**config.mk**
```make
export PLATFORM = asap7
export DESIGN_NAME = rtlola_input_queue
export DESIGN_NICKNAME = d
export VERILOG_FILES = /design/src/rtl/rtlola_input_queue.sv
export SDC_FILE = /design/constraint.sdc
export NUM_CORES = 1
export LEC_CHECK = 0
export BUFFER_PORTS_ARGS = -buffer_cell BUFx2_ASAP7_75t_R
export CELL_PAD_IN_SITES_DETAIL_PLACEMENT = 0
export CELL_PAD_IN_SITES_GLOBAL_PLACEMENT = 1
export CORE_ASPECT_RATIO = 1.4
export CORE_MARGIN = 1.2
export CORE_UTILIZATION = 47
export CORNER = BC
export CTS_CLUSTER_SIZE = 10
export DETAILED_ROUTE_END_ITERATION = 12
export PLACE_DENSITY = 0.9
export REMOVE_ABC_BUFFERS = 1
export SYNTH_ARGS = -nofsm -noshare
export SYNTH_HDL_FRONTEND = slang
export SYNTH_SLANG_ARGS = --single-unit
```
**constraint.sdc**
```tcl
# times in ps, capacitances in fF
create_clock -name clk -period 255 [get_ports clk]
set_input_delay 51 -clock clk [delete_from_list [all_inputs] [get_ports clk]]
set_output_delay 51 -clock clk [all_outputs]
set_load 1 [all_outputs]
```
**src/rtl/rtlola_input_queue.sv**
```systemverilog
// rtlola_input_queue
//
// Event queue in front of the RTLola monitor. Producers push events (three signed stream
// values plus presence flags); each accepted event is stored in a circular buffer and
// optionally timestamped with a free-running cycle count. The monitor pops one event per
// valid/ready handshake.
//
// Optional feature macro: RTLOLA_QUEUE_TIMESTAMP_EN
//   defined   : cycle counter and per-entry timestamps are built; out_ts = capture cycle
//   undefined : no counter or timestamp storage; out_ts tied to 0
//
// Ports
//   clk, rst                 clock, asynchronous active-low reset
//   push_valid / push_ready  producer handshake (push_ready = !full)
//   x1..x3, has_x1..has_x3   event values and stream-present flags
//   out_valid / out_ready    consumer handshake on the head entry
//   out_x1..x3, out_has_x*   head entry (zero when out_valid = 0)
//   out_ts                   head timestamp
//   level                    current entry count
//   overflow, clr_overflow   sticky drop flag and its clear
module rtlola_input_queue #(
  parameter int unsigned DATA_W = 32,
  parameter int unsigned DEPTH  = 4,
  parameter int unsigned TS_W   = 32
) (
  input  logic                        clk,
  input  logic                        rst,
  input  logic                        push_valid,
  output logic                        push_ready,
  input  logic signed [DATA_W-1:0]    x1,
  input  logic signed [DATA_W-1:0]    x2,
  input  logic signed [DATA_W-1:0]    x3,
  input  logic                        has_x1,
  input  logic                        has_x2,
  input  logic                        has_x3,
  output logic                        out_valid,
  input  logic                        out_ready,
  output logic signed [DATA_W-1:0]    out_x1,
  output logic signed [DATA_W-1:0]    out_x2,
  output logic signed [DATA_W-1:0]    out_x3,
  output logic                        out_has_x1,
  output logic                        out_has_x2,
  output logic                        out_has_x3,
  output logic [TS_W-1:0]             out_ts,
  output logic [$clog2(DEPTH):0]      level,
  output logic                        overflow,
  input  logic                        clr_overflow
);

  localparam int unsigned AW = $clog2(DEPTH);
  localparam int unsigned PW = AW + 1;

  // Pointers carry one extra wrap bit so full and empty are distinguishable.
  logic [PW-1:0] wptr_q, wptr_d;
  logic [PW-1:0] rptr_q, rptr_d;
  logic          overflow_q, overflow_d;

  logic signed [DATA_W-1:0] x1_mem_q [DEPTH];
  logic signed [DATA_W-1:0] x2_mem_q [DEPTH];
  logic signed [DATA_W-1:0] x3_mem_q [DEPTH];
  logic [2:0]               has_mem_q [DEPTH];

  logic          empty, full, any_has;
  logic          push_acc, pop, drop;
  logic [AW-1:0] waddr, raddr;

  assign waddr   = wptr_q[AW-1:0];
  assign raddr   = rptr_q[AW-1:0];
  assign empty   = (wptr_q == rptr_q);
  assign full    = (wptr_q[AW] != rptr_q[AW]) && (waddr == raddr);
  assign any_has = has_x1 | has_x2 | has_x3;

  // Events with no stream present are discarded without touching any state.
  assign push_acc = push_valid && !full && any_has;
  assign drop     = push_valid && full && any_has;
  assign pop      = !empty && out_ready;

  assign push_ready = !full;
  assign out_valid  = !empty;
  assign level      = wptr_q - rptr_q;
  assign overflow   = overflow_q;

  always_comb begin
    wptr_d     = wptr_q;
    rptr_d     = rptr_q;
    overflow_d = overflow_q;
    if (push_acc) begin
      wptr_d = wptr_q + PW'(1);
    end
    if (pop) begin
      rptr_d = rptr_q + PW'(1);
    end
    // A new drop wins over a simultaneous clear.
    if (drop) begin
      overflow_d = 1'b1;
    end else if (clr_overflow) begin
      overflow_d = 1'b0;
    end
  end

  always_ff @(posedge clk or negedge rst) begin
    if (!rst) begin
      wptr_q     <= '0;
      rptr_q     <= '0;
      overflow_q <= 1'b0;
    end else begin
      wptr_q     <= wptr_d;
      rptr_q     <= rptr_d;
      overflow_q <= overflow_d;
    end
  end

  // Storage needs no reset; the pointers decide what is valid.
  always_ff @(posedge clk) begin
    if (push_acc) begin
      x1_mem_q[waddr]  <= x1;
      x2_mem_q[waddr]  <= x2;
      x3_mem_q[waddr]  <= x3;
      has_mem_q[waddr] <= {has_x1, has_x2, has_x3};
    end
  end

  always_comb begin
    out_x1     = '0;
    out_x2     = '0;
    out_x3     = '0;
    out_has_x1 = 1'b0;
    out_has_x2 = 1'b0;
    out_has_x3 = 1'b0;
    if (out_valid) begin
      out_x1     = x1_mem_q[raddr];
      out_x2     = x2_mem_q[raddr];
      out_x3     = x3_mem_q[raddr];
      out_has_x1 = has_mem_q[raddr][2];
      out_has_x2 = has_mem_q[raddr][1];
      out_has_x3 = has_mem_q[raddr][0];
    end
  end

`ifdef RTLOLA_QUEUE_TIMESTAMP_EN
  logic [TS_W-1:0] now_q, now_d;
  logic [TS_W-1:0] ts_mem_q [DEPTH];

  always_comb begin
    now_d = now_q + TS_W'(1);
  end

  always_ff @(posedge clk or negedge rst) begin
    if (!rst) begin
      now_q <= '0;
    end else begin
      now_q <= now_d;
    end
  end

  always_ff @(posedge clk) begin
    if (push_acc) begin
      ts_mem_q[waddr] <= now_q;
    end
  end

  assign out_ts = out_valid ? ts_mem_q[raddr] : '0;
`else
  assign out_ts = '0;
`endif

endmodule

```
==> flow_results.org, run 1 <==
** Run status
- Violated checks :: setup timing
- Run status :: finished with violations

** Worst setup path
- Crit Reg-Reg Endpoint :: x3_mem_q[1][3]
- Count of cells along the worst register-to-register path :: 7
- Critical path type :: reg2out
- Worst EP required :: between 200 and 250 ps
- Data arrives at the worst endpoint at about 270 ps.
- Start of the worst register-to-register path :: rptr_q[0]
- Critical-path maximum fanout :: 36
- CP startpoint kind :: flop
- In this run the register-to-register setup slack is between 10 and 15 ps.
- The worst setup path is captured at an output port.

** Routing
- In the final routing, the length of wire on M2 measures between 2 and 2.5 mm.
- Dividing the detail-routed wire length by the instance count gives 2.70 um.
- Antenna violation net count after detailed routing :: 0
- Routed length on M3 :: about 3.8 mm
- WL M4 :: around 800 um
- After detailed routing, the number of vias per cell comes to between 8 and 9.
- Number of detailed-routing iterations run before antenna repair :: 4
- After detailed routing, the total wire length is 7.27 mm.
- Vias after detailed routing :: 21600
- The detailed router finished its first iteration with 537 violations.
- Post-route DRC violation count :: 0

** Pwr
- Cell area power density :: ~54000 nW/um2
- The design draws around 18 mW.
- Worst supply voltage drop on vdd :: 0.0162 V
- Lkg Pwr :: 203 nW

** Global route
- Entering global routing, the biggest net connects 72 pins.
- The first global-routing pass estimated 10.8 mm of wire.
- Global routing used 2.54% of the available M4 tracks.
- M3 routing resource usage after global routing :: 25.8%
- Total routing resource utilization after global routing :: 11.7%
- Global Route M2 Usage :: about a quarter
- The total overflow left after global routing is 0.
- The via count of the first global-routing pass was slightly below 20000.
- Gr busiest metal :: M3

** Flow run
- Across the run, the number of max-cap violations was 0.

** Clock network
- Register clock-pin slew on the reported worst setup and hold paths :: between 9 and 10 ps
- In this run the clock root is driven by a BUFx8.
- CTS H-tree depth :: 2
- Clk Latency, worst-skew pair :: just over 70 ps
- TritonCTS created between 40 and 50 clock buffers.
- TritonCTS built the clock tree.
- Number of clock sinks :: 403
- The clock passes through at most 3 buffers.

** Synthesis
- The share of synthesized area in the top cell type comes to around two fifths.
- Counting flops with an async set or reset pin after synthesis yields a share of ~1.7%.
- The synthesized netlist contains 28 unique library cells.
- In the post-synthesis netlist, the cell with the most instances is DFFHQNx1.
- The synthesized design contains between 400 and 500 register bits.
- Post-synthesis share of cell area spent on full adders, half adders and majority gates :: 0.0728%
- Post-synthesis cell count :: between 2000 and 2500
- Cell taking the most area after synthesis :: DFFHQNx1
- Combined area of all synthesized cells :: 281 um2
- Summing the areas of all and, or, nand and nor instances in the mapped netlist gives 13.4% of the synthesized area.
- Largest family of logic cells by synthesized area :: compound AO/OA/AOI/OAI gates
- Dividing the synthesized area by the synthesized cell count gives 0.129 um2.
- The synthesized netlist devotes 33.2% of its cell area to compound gates.
- The commonest cells after synthesis are DFFHQNx1 (396), AO21x1 (297), BUFx2 (209).
- Number of warnings issued by yosys :: 1
- The synthesized netlist devotes 0.514% of its cell area to XOR and XNOR gates.
- After synthesis, flip-flops and latches occupy 42.1% of the total area.
- In the synthesized netlist the dominant register cell turns out to be DFFHQNx1.
- After synthesis, the cell types taking the most area are DFFHQNx1 (41%), AO21x1 (9.3%), AOI21x1 (8.3%).

** STA
- Fin Clk Skew :: 7.19 ps
- Setup_tns :: -5279 ps
- Min Hold Slack :: ~5.5 ps
- Setup repair after global routing could not meet its margin everywhere.
- Max Fclk :: 3.10 GHz
- Shortest clock period the worst path allows after layout :: 323 ps
- Worst slew pin tran :: 156 ps
- Final worst slack :: -68.0 ps
- Total setup violations reported at the end of the flow :: 102
- Final hold viol count :: 0
- Final cycle utilization of the critical path :: 127%
- The worst pin sits at a relative slew slack of 51.2%.
- The number of pins exceeding their max-slew limit in the final report came to 0.

** Hold path
- For hold timing, the worst endpoint is x3_mem_q[0][6].
- The worst hold path begins at x3[6].
- The worst hold path was traced through 3 stages.
- Hold Crit Class :: in2reg

** Placement
- Buffers on Ports :: about 210
- Gp weighted congestion :: 0.549
- Placed wire-length estimate :: 4.49 mm
- Post-placement cell count :: 2499

** Cells and area
- The final layout contains between 2000 and 3000 nets.
- Layout area overhead :: 18.3%
- Share of cells above drive strength 1 :: about two fifths
- Antenna Cells :: 0
- Non-Filler Instances :: 2691

** Die
- Core Footprint :: approximately 590 um2
- Overall die width :: 23.0 um
- 241 I/O pins were placed.
- Standard-cell row count :: about 110
- The floorplan step defined a die boundary enclosing between 700 and 800 um2.
- Overall die height :: 31.3 um
- For this configuration, the core starts out at a cell density of between 40% and 50%.
[worst max-delay path: stages, from the launching register on]
cell         delay (ps)
DFFASRHQNx1          50
BUFx6f               22
BUFx24               25
NAND2x1              22
OA211x2              21
OA21x2               18
BUFx3                13
[through the flow]
stage | util (%) | worst slack, ps | cell area [um2]
floorplan | - | -1595 | 262
global placement | 50.6 | 17.1 | 298
detailed placement | 50.6 | 16.2 | 298
CTS | 55.9 | -52.4 | 329
global route | 56.4 | -72.9 | 332
finish | 56.4 | -68.0 | 332
[kinds of logic (layout without fill, tap and decap cells)]
group                      after synthesis  in the layout
AOI/OAI and AO/OA                      897            897
xor gates and xnor gates                 9              9
adders and majority gates                1              1
buffers and inverters                  454            721
DFF                                    403            403
other                                    2             39
and+or+nand+nor                        409            409
[power breakdown]
group / internal (mW) / leakage, nW / switching, mW / total [mW]
sequential: 4.68 / 61.6 / 0.766 / 5.44
clock: 1.68 / 15.4 / 0.981 / 2.66
combinational: 5.27 / 126 / 4.61 / 9.88
total: 11.6 / 203 / 6.36 / 18.0
[sequential cells by signal (all words and copies together), names as in the netlist]
signal,flops
x1_mem_q,128
x2_mem_q,128
x3_mem_q,128
has_mem_q,12
rptr_q,3
wptr_q,3
overflow,1
[per-layer routing]
layer | vias up | share of wire, %
M5 | 0 | 2.9
M4 | 205 | 11
M1 | 8027 | -
M3 | 1617 | 52
M6 | 0 | 0
M2 | 11700 | 34
M7 | - | 0
[final cells by class]
| type | instances | area, um2 |
|---|---|---|
| clock inverter | 1 | 0.117 |
| multi-input combinational | 1316 | 135 |
| fill | 2898 | 257 |
| inverter | 207 | 9.24 |
| timing repair buffer | 460 | 46.5 |
| tap | 212 | 6.18 |
| tie | 39 | 1.71 |
| sequential | 403 | 118 |
| clock buffer | 53 | 15.3 |
[cell usage in the layout (no fill, tap or decap), types with 7 or more instances in the layout]
cell type and n:
DFFASRHQNx1 7, INVx1 203, AOI21x1 200, AND4x1 100, BUFx12f 22, NAND2x1 172, AO21x1 297, BUFx3 111
TIEHIx1 7, NAND2x2 27, OA211x2 198, TIELOx1 32, BUFx2 256, BUFx16f 48, DFFHQNx1 396, BUFx6f 60
OR3x1 99, OA21x2 199
[how the worst max path moves through the flow]
| stage | from | endpoint | slack (ps) |
|---|---|---|---|
| floorplan | rptr_q[0] | has_mem_q[1][0] | -1595 |
| global placement | rptr_q[0] | out_x3[14] | 17 |
| detailed placement | rptr_q[0] | out_x1[22] | 16 |
| CTS | rptr_q[0] | out_x3[29] | -52 |
| global route | rptr_q[0] | out_x1[17] | -73 |
| finish | rptr_q[0] | out_x1[19] | -68 |
[what timing repair did]
| item | in CTS | in global routing |
|---|---|---|
| gates cloned | 11 | 9 |
| setup buffers | 14 | 4 |
| gates resized for setup | 140 | 49 |
| setup endpoints to repair | 103 | 103 |
| hold buffers | 104 | 0 |
| endpoints found under the hold margin | 207 | 0 |
| pin swaps | 36 | 6 |
No activity file was read; power rests on OpenSTA's default activity.
==> inputs of run 2 (changes only) <==
- PLACE_DENSITY: 0.9 -> 0.88
==> run 2 against run 1 <==
The flow still finishes with violations (setup timing). Setup slack improved by 13 ps. Maximum frequency is 4.1% higher. Total power up 2.0%. Sequential power is essentially flat. Combinational power is 4% higher. Worst hold slack improved by 1.5 ps. Critical path depth grew 2. Cell area is 1.2% higher.
==> flow_results.org, run 2 (synthesis gave the netlist of run 1 again) <==
** Global route
- Total routing resource utilization after global routing :: 12.1% (was 11.7%)
- Maximum number of pins on one net before global-route repair :: 102 (was 72)
- GRT Residual Overflow :: 0 (unchanged)
- Wire length of the first global-routing pass :: 11.2 mm (was 10.8 mm)
- The via count of the first global-routing pass was 20300 (was 19800).

** Placement
- The placed instance area is 297 um2 (was 298 um2).
- Placed wire-length estimate :: 4.54 mm (was 4.49 mm)
- The worst slack after detailed placement is 14.6 ps (was 16.2 ps).
- The final weighted congestion in routability-driven placement came to 0.542 (was 0.549).
- Buffers on Ports :: 208 (unchanged)

** Routing
- WL M4 :: 799 um (was 824 um)
- The amount of wire on M3 after detailed routing came to 3.91 mm (was 3.77 mm).
- Number of detailed-routing iterations run before antenna repair :: 4 (unchanged)
- The total via count after detailed routing is 22000 (was 21600).
- The mean routed wirelength per cell came to 2.78 um (was 2.70 um).
- The remaining antenna violation count came to 0 (unchanged).
- Total detailed-routing wirelength :: 7.55 mm (was 7.27 mm)
- M2 layer wirelength in the final routing :: 2.60 mm (was 2.47 mm)
- Post-route DRC violation count :: 0 (unchanged)
- The starting DRC count in detailed routing came to 465 (was 537).
- The detail-routed via count per cell came to 8.09 (was 8.02).

** STA
- Number of max-slew violations in the final report :: 0 (unchanged)
- Final hold viol count :: 0 (unchanged)
- Final worst slack :: -55.3 ps (was -68.0 ps)
- The transition at the pin with the smallest max-transition slack is 176 ps (was 156 ps).
- RSZ-0062 raised after global routing: true (unchanged).
- The post-route setup TNS came to -5107 ps (was -5279 ps).
- The number of setup violations in the final report is 102 (unchanged).
- The tightest slew margin relative to the limit is 45.2% (was 51.2%).
- The final worst clock skew came to 6.79 ps (was 7.19 ps).
- Shortest clock period the worst path allows after layout :: 310 ps (was 323 ps)
- Max Fclk :: 3.22 GHz (was 3.10 GHz)
- The part of the cycle the worst path needs is 122% (was 127%).

** Worst setup path
- Critical path type :: reg2out (unchanged)
- Worst EP required :: 204 ps (about the same)
- The capturing element type of the critical path was an output port (unchanged).
- The kind of start point of the critical path is a flop (unchanged).
- Critical-path maximum fanout :: 8 (was 36)
- Worst Path Arrival :: 259 ps (was 272 ps)

** Clock network
- Register clock-pin slew on the reported worst setup and hold paths :: 9 ps (was 10 ps)
- The clock root buffer was BUFx8 (unchanged).
- The number of clock buffers inserted by TritonCTS is 46 (unchanged).
- Buffer depth of the longest clock path :: 3 (unchanged)
- The clock tree from TritonCTS is done (unchanged).
- The total number of H-tree levels was 2 (unchanged).
- The clock latency at the later pin of the worst-skew pair was 72 ps (about the same).
- Number of clock sinks :: 403 (unchanged)

** Die
- Starting density of the core :: 47.6% (unchanged)
- Standard-cell row count :: 106 (unchanged)
- The die width came to 23.0 um (unchanged).
- Core Footprint :: 589 um2 (unchanged)
- Overall die height :: 31.3 um (unchanged)
- I/O pin total :: 241 (unchanged)
- Total die area :: 722 um2 (unchanged)

** Cells and area
- Post-route standard cell area excluding fillers :: 336 um2 (was 332 um2)
- FF+latch area :: 118 um2 (unchanged)
- Leading cell type in the layout, fill and taps excluded :: DFFHQNx1 (unchanged)
- Largest registers: x1_mem_q (128), x2_mem_q (128), x3_mem_q (128) (unchanged).
- Antenna Cells :: 0 (unchanged)
- Total area of multi-input combinational cells :: 134 um2 (was 135 um2)
- The number of fill cells in the layout was 2891 (was 2898).
- Top library cells by usage in the layout, fill and taps aside: DFFHQNx1 (396), AO21x1 (297), BUFx2 (224) (was DFFHQNx1 (396), AO21x1 (297), BUFx2 (256)).
- Number of nets in the final layout :: 2605 (was 2578)
- Final standard cell utilization of the core :: 57.0% (was 56.4%)
- The layout overhead on the synthesized area came to 19.7% (was 18.3%).
- Share of cells above drive strength 1 :: 39.2% (was 38.8%)

** Pwr
- The peak ir drop on the vdd network was 0.0173 V (was 0.0162 V).
- Lkg Pwr :: 206 nW (was 203 nW)
- Cell area power density :: 54600 nW/um2 (was 54200 nW/um2)

** Flow run
- The count of maximum capacitance violations came to 0 (unchanged).

** Run status
- Violated checks :: setup timing (unchanged)
- Run status :: finished with violations (unchanged)

** Hold path
- The class of the worst hold path was in2reg (unchanged).
[run 2: cell types whose count changed in the layout (fill, tap and decap cells not counted), sizes merged]
cell and delta:
INV +1, BUF +25
[run 2: where the power goes]
part	leakage (nW)	switching, mW	total [mW]	internal, mW
combinational	130	4.74	10.3	5.57
clock	14.9	0.985	2.60	1.62
sequential	61.6	0.757	5.43	4.68
total	206	6.48	18.3	11.9
[run 2: final timing paths]
path                       cells after the start             from  slack, ps              end
min                                            3            x3[3]          7   x3_mem_q[0][3]
min reg2reg                                    1  x3_mem_q[1][28]         37  x3_mem_q[1][28]
max in group asynchronous                      4              rst        227        rptr_q[0]
max reg2reg                                    9        rptr_q[0]          5   x1_mem_q[3][0]
min in group asynchronous                      4              rst         10         overflow
max                                            8        rptr_q[0]        -55       out_x2[24]
[run 2: layer usage]
metal | part of all wire [%] | vias to the layer above | track usage (%)
M1 | - | 8080 | -
M2 | 34 | 12100 | 26.4
M3 | 52 | 1559 | 26.9
M4 | 11 | 211 | 2.35
M5 | 3.2 | 0 | 2.74
M6 | 0 | 0 | 0
M7 | 0 | - | 0
[run 2: critical path, stage by stage (launching register included)]
cell and delay [ps]:
DFFASRHQNx1 48, BUFx3 21, BUFx12f 16, BUFx12f 17
BUFx12f 16, NAND2x2 6, OA211x2 27, OA21x2 17
BUFx3 12
[run 2: per-stage QoR]
stage | total power, mW | std cells | hold WS, ps
6_report | 18.3 | 2717 | 7.03
3_3_place_gp | 14.2 | 2501 | 36.1
4_1_cts | 18.1 | 2705 | 2.41
5_1_grt | 18.9 | 2717 | 3.02
3_5_place_dp | 14.3 | 2501 | 36.6
2_1_floorplan | 11.2 | 1965 | 34.1
[run 2: area by class of cell]
cell class                      count  share of cell area (%)
Clock buffer                       51                    4.36
Clock inverter                      2                  0.0781
Inverter                          207                    2.74
Multi-Input combinational cell   1316                    40.0
Sequential cell                   403                    35.2
Tap cell                          212                    1.84
Tie cell                           39                   0.508
Timing Repair Buffer              487                    15.3
[run 2: repair_timing]
item | in CTS | in global routing
hold endpoints to repair | 209 | 0
pin swaps | 48 | 38
setup buffers | 20 | 4
endpoints found under the setup margin | 103 | 281
hold buffers | 104 | 0
gates resized for setup | 229 | 59
cloned | 27 | 10
==> inputs of run 3 (changes only) <==
- CORE_ASPECT_RATIO: 1.4 -> 0.5
- CORE_UTILIZATION: 47 -> 40
- PLACE_DENSITY: 0.88 -> 0.78
==> run 3 against run 2 <==
The flow still finishes with violations (setup timing). Flip-flop and latch count did not move. Clock power rose by 3%. Largest cell class unchanged. Register-to-register slack got worse by 30 ps.
==> flow_results.org, run 3 (synthesis gave the netlist of run 1 again) <==
** Run status
- Run status: finished with violations (unchanged).
- Violated checks: setup timing (unchanged).

** Routing
- Vias after detailed routing :: 21600 (was 22000)
- Detailed router's first-iteration violation count :: 402 (was 465)
- The first-pass iteration count of the detailed router came to 4 (unchanged).
- Post-route DRC violation count :: 0 (unchanged)
- M2 layer wirelength in the final routing :: 2.64 mm (was 2.60 mm)
- The mean routed wirelength per cell was 2.73 um (was 2.78 um).
- The aggregate routed wire length came to 7.23 mm (was 7.55 mm).
- The detail-routed via count per cell is 8.14 (was 8.09).
- WL M4 :: 638 um (was 799 um)
- Routed length on M3 :: 3.64 mm (was 3.91 mm)
- Antenna violation net count after detailed routing :: 0 (unchanged)
- Top routing layer in use :: M5 (unchanged)

** Clock network
- The clock slew seen by the registers of the worst setup and hold paths came to 10 ps (was 9 ps).
- The total number of H-tree levels was 2 (unchanged).
- The number of clock buffers inserted by TritonCTS is 46 (unchanged).
- Clk Latency, worst-skew pair :: 73 ps (was 72 ps)
- Root buffer cell :: BUFx8 (unchanged)
- Number of clock sinks :: 403 (unchanged)
- The clock tree from TritonCTS is done (unchanged).
- The buffer levels on the longest clock path came to 3 (unchanged).

** Worst setup path
- The arrival time at the worst endpoint is 280 ps (was 259 ps).
- CP cell instances: BUFx12, INVx2, FAx1, INVx1, BUFx2 (was BUFx3, BUFx12f, BUFx12f, BUFx12f, NAND2x2, OA211x2, OA21x2, BUFx3).
- The highest cell delay on the worst timing path is 47 ps (was 48 ps).
- Worst EP required :: 204 ps (about the same)
- Critical path type :: reg2out (unchanged)
- CP startpoint kind :: flop (unchanged)
- The critical-path maximum fanout was 56 (was 8).
- The capturing element type of the critical path is an output port (unchanged).
- CP max-delay cell :: DFFASRHQNx1 (unchanged)

** Flow run
- The count of maximum capacitance violations came to 0 (unchanged).

** Cells and area
- Number of nets in the final layout :: 2580 (was 2605)
- Share of cells above drive strength 1 :: 39.1% (was 39.2%)
- Leading cell type in the layout, fill and taps excluded :: DFFHQNx1 (unchanged)
- Non-Filler Instances :: 2653 (was 2717)
- Antenna Cells :: 0 (unchanged)
- Top library cells by usage in the layout, fill and taps aside :: DFFHQNx1 (396), AO21x1 (297), BUFx2 (274) (was DFFHQNx1 (396), AO21x1 (297), BUFx2 (224))
- Largest registers :: x1_mem_q (128), x2_mem_q (128), x3_mem_q (128) (unchanged)
- Layout area overhead :: 18.0% (was 19.7%)
- Fillcell total :: 3332 (was 2891)

** Die
- The overall die area came to 842 um2 (was 722 um2).
- The floorplan die height was 21.1 um (was 31.3 um).
- Standard-cell row count :: 68 (was 106)
- Starting density of the core :: 40.9% (was 47.6%)
- Overall die width :: 39.9 um (was 23.0 um)
- The core outline area was 686 um2 (was 589 um2).
- I/O pin total :: 241 (unchanged)

** Pwr
- Pint :: 11.6 mW (was 11.9 mW)
- Sequential share of power :: 30.2% (was 29.6%)
- Lkg Pwr :: 202 nW (was 206 nW)
- The switching fraction of total power was 35.4% (was 35.3%).
- Total power of the final layout :: 18.0 mW (was 18.3 mW)
- The total net switching power is 6.37 mW (was 6.48 mW).
- Comb power frac :: 54.9% (was 56.2%)
- The clock group share of total power came to 14.9% (was 14.2%).
- The peak ir drop on the vdd network came to 0.0249 V (was 0.0173 V).
- Cell area power density :: 54300 nW/um2 (was 54600 nW/um2)

** STA
- Fin Clk Skew :: 8.54 ps (was 6.79 ps)
- The part of the cycle the worst path needs was 130% (was 122%).
- Number of max-slew violations in the final report :: 0 (unchanged)
- The transition at the pin with the smallest max-transition slack came to 120 ps (was 176 ps).
- The worst-case setup margin in the final layout was -76.3 ps (was -55.3 ps).
- RSZ-0062 raised after global routing: true (unchanged).
- The tightest slew margin relative to the limit is 62.6% (was 45.2%).
- The number of setup violations in the final report was 302 (was 102).
- The maximum frequency from static timing analysis is 3.02 GHz (was 3.22 GHz).
- Min Hold Slack :: 6.82 ps (was 7.03 ps)
- The time the final worst path needs with I/O delays and setup was 331 ps (was 310 ps).
- Final hold viol count :: 0 (unchanged)

** Global route
- GRT Residual Overflow :: 0 (unchanged)
- Number of global-route vias before repair :: 19700 (was 20300)
- Wire length of the first global-routing pass :: 10.8 mm (was 11.2 mm)
- Total routing resource utilization after global routing :: 9.93% (was 12.1%)
- The maximum number of pins on one net before global-route repair came to 57 (was 102).

** Placement
- The count of placed standard cells including taps came to 2444 (was 2501).
- Gp weighted congestion :: 0.545 (was 0.542)
- The placed wire-length estimate came to 4.30 mm (was 4.54 mm).
- Buffers on Ports :: 208 (unchanged)

** Hold path
- The class of the worst hold path is in2reg (unchanged).
run 3: worst max-delay path, delay by kind of cell (launching register included):
kind       cells  cell delay [ps]
buf+inv        4               93
fa+ha+maj      1               38
flops          1               47
run 3: through the flow:
step | setup TNS (ps) | setup WS, ps | area [um2] | utilization, %
2_1_floorplan | -696240 | -1595 | 262 | -
3_3_place_gp | -2.41 | -2.41 | 295 | 43.0
3_5_place_dp | -19.8 | -6.21 | 295 | 43.0
4_1_cts | -4524 | -47.5 | 327 | 47.7
5_1_grt | -8219 | -81.7 | 331 | 48.3
6_report | -7483 | -76.3 | 331 | 48.3
run 3: final cells by class:
type | count | area, um2 | share of cell area (%)
inverters | 207 | 9.19 | 2.77
multi-input cells | 1316 | 135 | 40.7
repair buffers | 462 | 46.7 | 14.1
well taps | 171 | 4.99 | 1.51
clock inverters | 1 | 0.117 | 0.0352
flip-flops and latches | 403 | 118 | 35.7
tie cells | 39 | 1.71 | 0.515
clock buffers | 54 | 15.4 | 4.64
run 3: power groups by stage:
stage	Clock, mW	Sequential [mW]	Combinational (mW)
global placement	0	5.45	8.78
floorplan	0	5.58	5.64
finish	2.69	5.43	9.89
global route	2.78	5.48	10.3
detailed placement	0	5.46	8.82
CTS	2.69	5.43	9.57
run 3: metal layers:
layer / up-vias / track usage, %
M1: 8032 / -
M2: 11900 / 22.5
M3: 1310 / 21.0
M4: 332 / 1.73
M5: 0 / 2.79
M6: 0 / 0
M7: - / 0
run 3: worst paths after layout:
| check | start | end | cells past startpoint | slack, ps |
|---|---|---|---|---|
| worst max register to register | wptr_q[1] | wptr_q[2] | 6 | -25 |
| worst min-delay path | x3[20] | x3_mem_q[2][20] | 3 | 7 |
| min in group asynchronous | rst | overflow | 4 | 12 |
| max in group asynchronous | rst | wptr_q[0] | 4 | 226 |
| worst max-delay path | wptr_q[1] | level[1] | 5 | -76 |
| worst min register to register | x3_mem_q[1][28] | x3_mem_q[1][28] | 1 | 38 |
run 3: what timing repair did:
item,CTS,global route
gates resized for setup,115,55
endpoints found under the setup margin,129,104
pin swaps,37,6
gates cloned,22,3
setup buffers,12,13
hold endpoints to repair,208,0
hold buffers,104,0
